--- src/rtl/ram_bank_param.sv ---
`default_nettype none
// ============================================================================
// Module   : ram_bank_param
// Purpose  : Parametrised single-port register-file RAM with registered,
//            valid-qualified reads and a one-word-per-cycle clear sequencer.
// Revision : 1.0  initial release
// ============================================================================
module ram_bank_param #(
    parameter int WIDTH  = 16,
    parameter int DEPTH  = 8,
    parameter int ADDR_W = $clog2(DEPTH)
) (
    input  logic              clk,
    input  logic              reset,
    input  logic              en,
    input  logic              rw,
    input  logic [ADDR_W-1:0] address,
    input  logic [WIDTH-1:0]  in,
    output logic [WIDTH-1:0]  out,
    output logic              out_valid,
    input  logic              clr,
    output logic              busy
);
    localparam logic [ADDR_W:0]   c_depth = (ADDR_W+1)'(DEPTH);
    localparam logic [ADDR_W-1:0] c_last  = ADDR_W'(DEPTH - 1);

    typedef enum logic [0:0] {
        ST_IDLE  = 1'b0,
        ST_CLEAR = 1'b1
    } state_t;

    state_t            r_state;
    state_t            w_state_nxt;
    logic [ADDR_W-1:0] r_cnt;
    logic [ADDR_W-1:0] w_cnt_nxt;
    logic [WIDTH-1:0]  r_mem [DEPTH];
    logic [WIDTH-1:0]  r_out;
    logic              r_out_valid;

    logic              w_in_range;
    logic              w_wr_en;
    logic [ADDR_W-1:0] w_wr_addr;
    logic [WIDTH-1:0]  w_wr_data;
    logic              w_rd_en;

    // Non-power-of-two depths leave a hole at the top of the address space.
    assign w_in_range = ({1'b0, address} < c_depth);

    always_ff @(posedge clk or posedge reset) begin
        if (reset) begin
            r_state <= ST_IDLE;
            r_cnt   <= '0;
        end else begin
            r_state <= w_state_nxt;
            r_cnt   <= w_cnt_nxt;
        end
    end

    always_comb begin
        w_state_nxt = r_state;
        w_cnt_nxt   = r_cnt;
        w_wr_en     = 1'b0;
        w_wr_addr   = address;
        w_wr_data   = in;
        w_rd_en     = 1'b0;
        case (r_state)
            ST_IDLE: begin
                if (clr) begin
                    w_state_nxt = ST_CLEAR;
                    w_cnt_nxt   = '0;
                end else if (en) begin
                    if (rw) begin
                        w_wr_en = w_in_range;
                    end else begin
                        w_rd_en = 1'b1;
                    end
                end
            end
            ST_CLEAR: begin
                // The clear reuses the write port; user requests are ignored.
                w_wr_en   = 1'b1;
                w_wr_addr = r_cnt;
                w_wr_data = '0;
                if (r_cnt == c_last) begin
                    w_state_nxt = ST_IDLE;
                    w_cnt_nxt   = '0;
                end else begin
                    w_cnt_nxt = r_cnt + ADDR_W'(1);
                end
            end
            default: begin
                w_state_nxt = ST_IDLE;
                w_cnt_nxt   = '0;
            end
        endcase
    end

    always_ff @(posedge clk or posedge reset) begin
        if (reset) begin
            for (int i = 0; i < DEPTH; i++) begin
                r_mem[i] <= '0;
            end
        end else if (w_wr_en) begin
            r_mem[w_wr_addr] <= w_wr_data;
        end
    end

    always_ff @(posedge clk or posedge reset) begin
        if (reset) begin
            r_out       <= '0;
            r_out_valid <= 1'b0;
        end else begin
            r_out_valid <= w_rd_en;
            if (w_rd_en) begin
                r_out <= w_in_range ? r_mem[address] : '0;
            end
        end
    end

    assign out       = r_out;
    assign out_valid = r_out_valid;
    assign busy      = (r_state == ST_CLEAR);

endmodule
`default_nettype wire
--- config.mk ---
export PLATFORM = ihp-sg13g2
export DESIGN_NAME = ram_bank_param
export DESIGN_NICKNAME = d
export VERILOG_FILES = /design/src/rtl/ram_bank_param.sv
export SDC_FILE = /design/constraint.sdc
export NUM_CORES = 1
export LEC_CHECK = 0
export ABC_CLOCK_PERIOD_IN_PS = 3400
export BUFFER_PORTS_ARGS = -buffer_cell sg13g2_buf_4
export CORE_MARGIN = 35
export CORE_UTILIZATION = 52
export CTS_BUF_LIST = sg13g2_buf_16
export CTS_CLUSTER_DIAMETER = 50
export DETAILED_ROUTE_END_ITERATION = 10
export PLACE_DENSITY = 0.75
export SYNTH_ARGS = -nofsm -noshare
export SYNTH_HDL_FRONTEND = slang
export SYNTH_SLANG_ARGS = --single-unit
export TNS_END_PERCENT = 10
--- constraint.sdc ---
create_clock -name clk -period 3.4 [get_ports clk]
set_input_delay 0.34 -clock clk [delete_from_list [all_inputs] [get_ports clk]]
set_output_delay 0.34 -clock clk [all_outputs]
set_load 0.1 [all_outputs]
Word-level counts from Yosys, hierarchy flattened
Index checks and enable logic that the tools add are counted.
Widths: inputs -> output; s select.
Cells by class
  bitwise operators: 3
  equality and inequality tests: 2
  reduce and logical (&&, ||, !) cells: 1
  muxes and demuxes: 22
  add/sub/neg operators: 1
  $lt $le $gt $ge: 3
Operator list (count)
  $bwmux 128: 1
  $mux 16: 4
  $bmux 16 s3: 1
  $demux 16 s3: 1
  $mux 1: 9
  $mux 3: 3
  $ge 4x4->1 const B: 2
  $not 3->4: 2
  $pmux 3 s2: 1
  $lt 4x1->1 const B: 1
  $pmux 1 s2: 2
  $add 3x1->3 const B: 1
  $eq 3x3->1 const B: 1
  $ne 2x2->1 const B: 1
  $logic_and 1x1->1: 1
  $not 1->1: 1
Word-level totals
  flip-flop bits (word level): 149
  output and inout bits: 18

Logic depth before layout (Yosys ltp)
Gate-level depths: netlist (run 1).
  depth after elaboration: 7
  gate-level depth with buffers: 8
  depth with buffers taken out: 4

Least setup slack after synthesis (run 1)
No wires, ideal clock.
  path kind: reg2reg
  start: register r_state (netlist: busy)
  end: register r_mem[17] in the netlist's numbering
  path slack: 2041 ps
  arrival: 1241 ps
  stages on the path, launching flop included: 8
  period minus slack after synthesis: 1359 ps
  setup time: 118 ps
  cell sequence: dfrbpq_1 -> buf_8 -> buf_8 -> nor2b_2 -> o21ai_1 -> buf_4 -> buf_16 -> mux2_1
On the way
  longest elaborated chain between the ends: 7
Ends and longest elaborated chain
  from (decl): line 32  | state_t r_state;
  from (signal assigned): line 54  | r_state <= w_state_nxt;
  $mux 3: line 66  | case (r_state)
  $not 3->4 (not written as such): line 104  | r_mem[w_wr_addr] <= w_wr_data;
  $ge 4x4->1 (not written as such) or $lt 4x1->1 (tied branches): line 104
  $logic_and 1x1->1 (not written as such): line 104
  $mux 16 (not written as such): line 104
  $demux 16 s3: line 104
  $bwmux 128: line 104
  to (signal, indexed assignment): line 104
  to (decl): line 36  | logic [WIDTH-1:0] r_mem [DEPTH];
Several ways; a longest one is shown, not always the timed one.
A chain may end at the register's enable or synchronous reset.

Worst setup path after layout (run 1)
  start: register r_state (netlist: busy)
  end: register r_mem[112] in the netlist's numbering
Same word-level chain as after synthesis.

==> impl_metrics.csv, run 1 <==
group,metric,value,unit
outcome,status,"finished with violations",
outcome,violations,"fanout limit",
clocking,cts_hold_buf,0,
timing,drv_fanout,1,
floorplanning,die_x,228,um
floorplanning,initial_utilization,0.533,
clocking,clk_latency,290,ps
floorplanning,core.rowCount,41,
timing,period_share,0.578,
grt,grt-ovfl-total,0,
setup_path,critPathMaxFanout,8,
timing,fmax,0.509,GHz
clocking,cts_max_level,5,
synth,synth_top_cell_by_area,"dfrbpq_1",
grt,metal4_usage,0.000499,
clocking,cts_buffer_depth,3,
synth,synthTopCellsByArea,"dfrbpq_1 56%, mux2_1 29%, mux4_1 4.7%",
timing,hold_viol,0,
grt,grt_pass1_wl,33900,um
clocking,clock_sinks,149,
synth,synth.distinct_cells,27,
flow_run,drv_cap,0,
power,p_leak,710,nW
floorplanning,die_area,52200,um2
synth,syn_nets,508,
grt,grt_antenna_before_repair,0,
timing,finClkSkew,7.22,ps
clocking,cts_buffers,49,
floorplanning,die_h,228,um
placed_design,io_buffers,41,
placed_design,post-dp-hpwl,15500,um
setup_path,max_stage_delay,300,ps
grt,top_usage_layer,"Metal2",
synth,seq_area_frac_synth,0.559,
finish,final_util,0.635,
placed_design,place.gp.congestion,0.485,
setup_path,arrival,2130,ps
timing,period_minus_slack,1960,ps
synth,synth_cells,484,
power,power_density,506,nW/um2
setup_path,cp_slowest_cell,"buf_1",
timing,setup_violations,0,
grt,grt.metal2_usage,0.147,
grt,metal3_usage,0.0894,
detailed_routing,dr.pass1.iters,4,
synth,ys_ff_latch,149,
floorplanning,tapCellCount,0,
clocking,postCtsSetupRepairBufs,0,
detailed_routing,wl,22100,um
finish,diodes,0,
setup_path,critPathBufInv,4,
detailed_routing,drc_errors,0,
detailed_routing,antenna_left,0,
setup_path,crit_chain,"buf_1 -> buf_1 -> nor3_1 -> a21o_1 -> o21ai_1 -> buf_1 -> buf_1 -> mux2_1",
finish,area_delta_synth_final,19.1,%
synth,synth_warnings,1,
clocking,cts-root-buf,"buf_16",
timing,worst_slew_pin_slew,634,ps
detailed_routing,wl_per_cell,37.4,um
setup_path,critPathLaunchType,"flop",
clocking,clk_pin_slew,20,ps
finish,drive_gt1_frac,0.161,
detailed_routing,viasPerCell,7.01,
synth,yosysTopAreaCellShare,0.559,
timing,slew_viol_final,0,
finish,finalNetCount,605,
setup_path,required,3560,ps
floorplanning,ios,42,
grt,grt_pass1_vias,4587,
floorplanning,core-area,24500,um2
synth,netlist_area,13000,um2
grt,grt_usage,0.0578,
grt,grt_max_degree,17,
timing,rsz0062_at_grt,"no",
setup_path,cp_top_family,"buffers and inverters",
setup_path,end_kind,"flop",
timing,setup-tns-final,0,ps
setup_path,critPathKind,"flop to flop",
worst_hold_path,hold_class,"input pin to flop",
detailed_routing,vias,4136,
synth,syn_area_per_cell,27.0,um2
setup_path,worst_path_most_repeated_cell,"buf_1",
detailed_routing,dr.first_iter.drc_count,205,
timing,slew_headroom,0.747,
power,peakVddDrop,4.52,mV
clocking,cts_tree,"built",
clocking,post_cts_resized,0,
[through the flow]
stage / hold WS (ps) / worst slack (ps) / area (um2) / power (W) / cells
2_1_floorplan: 299 / 313 / 13000 / 0.00484 / 484
3_3_place_gp: 308 / 1300 / 13300 / 0.00502 / 530
3_5_place_dp: 309 / 1270 / 13300 / 0.00506 / 530
4_1_cts: 200 / 1420 / 15500 / 0.00790 / 590
5_1_grt: 203 / 1320 / 15500 / 0.00811 / 590
6_report: 219 / 1440 / 15500 / 0.00786 / 590
[layout make-up]
type	instances	area (um2)
clock inverter	11	59.9
inverter	3	16.3
sequential	149	7300
multi-input combinational	278	4920
fill	1055	8940
clock buffer	49	2220
timing repair buffer	100	1030
[worst register-to-register path, stage by stage (launching register included)]
cell and delay, ps:
dfrbpq_1 220, buf_1 140, buf_1 250, nor3_1 120, a21o_1 140, o21ai_1 160
buf_1 290, buf_1 300, mux2_1 230
[Yosys cell counts, drive strengths merged]
cell type,instances
o21ai,12
or2,1
mux4,16
a21oi,3
mux2,208
dfrbpq,149
a21o,2
nor2b,17
xor2,1
nor4,1
nand2b,3
inv,3
nor2,3
and3,1
nand3b,2
buf,54
nand2,3
nand3,1
nor3,3
and2,1
[cells in the final DEF, fill, tap and decap left out, types with 12 or more instances in the layout]
master / Yosys / layout
buf_4: 16 / 41
mux4_1: 16 / 16
dfrbpq_1: 149 / 149
mux2_1: 208 / 208
nor2b_1: 16 / 16
o21ai_1: 12 / 12
inv_1: 3 / 14
buf_16: 4 / 49
buf_1: 20 / 58
[sequential cells by signal, indices dropped and copies added (netlist names)]
name	count
out_valid	1
r_mem	128
busy	1
r_cnt	3
out	16
[metal layers]
layer	up-vias	routed length [um]
Metal3	62	9570
Metal1	2066	-
Metal4	0	331
Metal2	2008	12200
Metal5	-	0
[worst paths after layout]
kind | start | end | slack [ps] | cells after the start
max reg2reg | busy$_DFF_PP0_ | r_mem[112]$_DFFE_PP0P_ | 1440 | 8
min | clr | r_cnt[1]$_DFFE_PP0P_ | 220 | 2
max in group asynchronous | reset | r_mem[16]$_DFFE_PP0P_ | 2140 | 5
min reg2reg | r_mem[63]$_DFFE_PP0P_ | r_mem[63]$_DFFE_PP0P_ | 310 | 1
min in group asynchronous | reset | r_cnt[1]$_DFFE_PP0P_ | 470 | 2
max | busy$_DFF_PP0_ | r_mem[112]$_DFFE_PP0P_ | 1440 | 8
[kinds of logic (layout without fill, tap and decap cells)]
kind of cell | count (synthesis) | count (layout) | share of synthesized area
compound gates | 17 | 17 | 0.0124
xor+xnor | 1 | 1 | 0.00111
buf+inv | 57 | 163 | 0.0638
flops | 149 | 149 | 0.559
mux | 224 | 224 | 0.336
simple gates | 36 | 36 | 0.0273
[where the power goes]
part / switching (W) / internal [W] / total, W
logic: 0.000797 / 0.000847 / 0.00164
clock network: 0.000725 / 0.00209 / 0.00282
registers: 0.000211 / 0.00319 / 0.00340
(Power assumes the default switching activity.)
==> run 2: changes to the inputs <==
--- a/config.mk
+++ b/config.mk
@@ -5,7 +5,8 @@
 export SDC_FILE = /design/constraint.sdc
 export NUM_CORES = 1
 export LEC_CHECK = 0
-export ABC_CLOCK_PERIOD_IN_PS = 3400
+export ABC_AREA = 1
+export ABC_CLOCK_PERIOD_IN_PS = 2000
 export BUFFER_PORTS_ARGS = -buffer_cell sg13g2_buf_4
 export CORE_MARGIN = 35
 export CORE_UTILIZATION = 52
==> constraint.sdc (replaced) <==
create_clock -name clk -period 2 [get_ports clk]
set_input_delay 0.2 -clock clk [delete_from_list [all_inputs] [get_ports clk]]
set_output_delay 0.2 -clock clk [all_outputs]
set_load 0.1 [all_outputs]
==> run 2 against run 1 <==
Against the previous run:
- the flow still finishes with violations (fanout limit)
- fmax is 23% higher
- clock power is 71% higher
- largest power group unchanged
- global-route usage is 1.5 points higher
- critical path type unchanged
- highest routed layer is now Metal5
- via count is 66% higher
==> impl_metrics.csv, run 2 <==
group,metric,value,unit
power,peakVddDrop,26.0,mV
finish,mostFrequentLayoutCell,"nand2_1",
timing,drv_fanout,1,
setup_path,r2r_slack,400,ps
setup_path,critPathMaxFanout,8,
worst_hold_path,hold_end,"busy$_DFF_PP0_",
finish,largest_register,"r_mem",
detailed_routing,wl_metal4,1510,um
grt,grt_pass1_wl,46300,um
timing,hold_ws,118,ps
placed_design,place.gp.congestion,0.523,
grt,grt_max_degree,17,
detailed_routing,wl_metal3,13500,um
setup_path,r2r-start,"busy$_DFF_PP0_",
synth,netlist_area,14000,um2
floorplanning,die_x,234,um
power,power_density,785,nW/um2
floorplanning,tapCellCount,0,
floorplanning,core-area,26000,um2
detailed_routing,wl,29600,um
synth,ys_ff_latch,149,
placed_design,io_buffers,41,
timing,finClkSkew,10.4,ps
detailed_routing,dr.first_iter.drc_count,463,
detailed_routing,antenna_left,0,
timing,rsz0062_at_grt,"no",
timing,hold_viol,0,
synth,syn_area_per_cell,14.3,um2
detailed_routing,dr.pass1.iters,4,
setup_path,critPathLaunchType,"flop",
setup_path,arrival,1770,ps
setup_path,r2r-end,"r_mem[28]$_DFFE_PP0P_",
clocking,cts_max_level,5,
detailed_routing,wl_per_cell,26.1,um
placed_design,pre_cts_slack,445,ps
grt,grt_pass1_vias,6838,
synth,seq_area_frac_synth,0.523,
worst_hold_path,min_from,"clr",
finish,finalNetCount,1149,
timing,fin_ws,398,ps
setup_path,crit_chain,"buf_1 -> nand2_1 -> o21ai_1 -> and2_1 -> buf_1 -> nand2_2 -> buf_1 -> nand2_1 -> nand2_1",
synth,synthTopCellsByArea,"dfrbpq_1 52%, nand2_1 18%, nand3_1 9.4%",
synth,synth_top_cell_by_area,"dfrbpq_1",
outcome,violations,"fanout limit",
floorplanning,core.rowCount,42,
clocking,cts_tree,"built",
synth,yosysTopAreaCellShare,0.523,
timing,slew_headroom,0.904,
floorplanning,ios,42,
finish,area_delta_synth_final,21.7,%
grt,grt_usage,0.0724,
setup_path,cp_slowest_cell,"dfrbpq_1",
synth,synthTopCellsByCount,"343 x nand2_1, 149 x dfrbpq_1, 145 x nand3_1",
timing,period_share,0.801,
setup_path,rr_worst_depth,9,
timing,period_minus_slack,1600,ps
synth,synth_warnings,1,
synth,synth.most_common_cell,"nand2_1",
detailed_routing,viasPerCell,6.06,
finish,mostFrequentLayoutCells,"343 x nand2_1, 149 x dfrbpq_1, 145 x nand3_1, 116 x buf_1, 112 x inv_1",
clocking,clock_sinks,149,
detailed_routing,drc_errors,0,
setup_path,required,2170,ps
finish,diodes,0,
floorplanning,initial_utilization,0.537,
synth,synth_cells,976,
finish,drive_gt1_frac,0.0979,
worst_hold_path,min_delay_path_depth,3,
timing,fmax,0.624,GHz
power,p_leak,683,nW
detailed_routing,drt-metal2-wl,14600,um
timing,setup_violations,0,
finish,largest_register_ffs,128,
flow_run,drv_cap,0,
timing,worst_slew_pin_slew,240,ps
clocking,cts_hold_buf,0,
synth,synth_ff_type,"dfrbpq_1",
synth,syn_nets,1000,
clocking,cts_buffers,49,
grt,grt-ovfl-total,0,
clocking,clk_pin_slew,20,ps
clocking,cts-root-buf,"buf_16",
worst_hold_path,hold_class,"input pin to flop",
grt,grt_antenna_before_repair,0,
clocking,cts_buffer_depth,3,
outcome,status,"finished with violations",
detailed_routing,vias,6873,
setup_path,critPathKind,"flop to flop",
synth,synth.distinct_cells,21,
setup_path,max_stage_delay,240,ps
placed_design,post-dp-hpwl,21600,um
clocking,clk_latency,290,ps
floorplanning,die_h,234,um
floorplanning,die_area,54700,um2
timing,slew_viol_final,0,
setup_path,end_kind,"flop",
timing,setup-tns-final,0,ps
clocking,postCtsSetupRepairBufs,0,
clocking,post_cts_resized,0,
run 2: cell count changes after synthesis, moves of 7 or more:
cell	change
nand2b_1	+31
mux2_1	-208
inv_1	+99
a21oi_1	+13
buf_2	+7
nand2_2	+8
mux4_1	-16
o21ai_1	+59
nand2_1	+340
nor2_1	+16
nand3_1	+144
run 2: worst max-delay path, delay by kind of cell, from the launching register on:
family / cells / cell delay (ps)
buffers and inverters: 3 / 540
AND/OR/NAND/NOR: 5 / 610
AO/OA/AOI/OAI: 1 / 90
flip-flops: 1 / 240
run 2: cell type report:
class / instances / area (um2)
clock inverters: 11 / 59.9
multi-input cells: 658 / 5340
fillers: 1294 / 8990
inverters: 108 / 604
clock buffers: 49 / 2220
repair buffers: 159 / 1470
flip-flops and latches: 149 / 7300
run 2: report_power, final:
part           internal (W)  switching, W  total (W)
Sequential          0.00530      0.000306    0.00561
Clock               0.00356       0.00125    0.00481
Combinational      0.000853       0.00208    0.00293
Total               0.00971       0.00363     0.0133
run 2: how the worst max path moves through the flow:
stage | cells past startpoint | endpoint | slack (ps) | start
global route | 9 | r_mem[17]$_DFFE_PP0P_ | 280 | busy$_DFF_PP0_
CTS | 9 | r_mem[28]$_DFFE_PP0P_ | 440 | busy$_DFF_PP0_
detailed placement | 9 | r_mem[22]$_DFFE_PP0P_ | 450 | busy$_DFF_PP0_
finish | 9 | r_mem[28]$_DFFE_PP0P_ | 400 | busy$_DFF_PP0_
floorplan | 1 | busy$_DFF_PP0_ | 300 | reset
global placement | 9 | r_mem[18]$_DFFE_PP0P_ | 480 | busy$_DFF_PP0_
run 2: kinds of logic after synthesis:
kind of cell           after synthesis  share of synthesized area
AND/OR/NAND/NOR                    569                      0.324
AO/OA/AOI/OAI                       89                     0.0584
flip-flops                         149                      0.523
buffers and inverters              169                     0.0944
run 2: through the flow:
stage               instance area [um2]  power (W)  utilization  std cells
floorplan                         14000    0.00776            -        976
CTS                               17000     0.0134        0.654       1134
finish                            17000     0.0133        0.654       1134
global placement                  14700    0.00845        0.566       1074
detailed placement                14700    0.00851        0.566       1074
global route                      17000     0.0139        0.654       1134
run 2: routing by layer:
metal | track usage | up-vias | share of wire
Metal1 | - | 3486 | -
Metal2 | 0.176 | 3158 | 0.49
Metal3 | 0.117 | 225 | 0.45
Metal4 | 0.00258 | 4 | 0.051
Metal5 | 0 | - | 0.00034
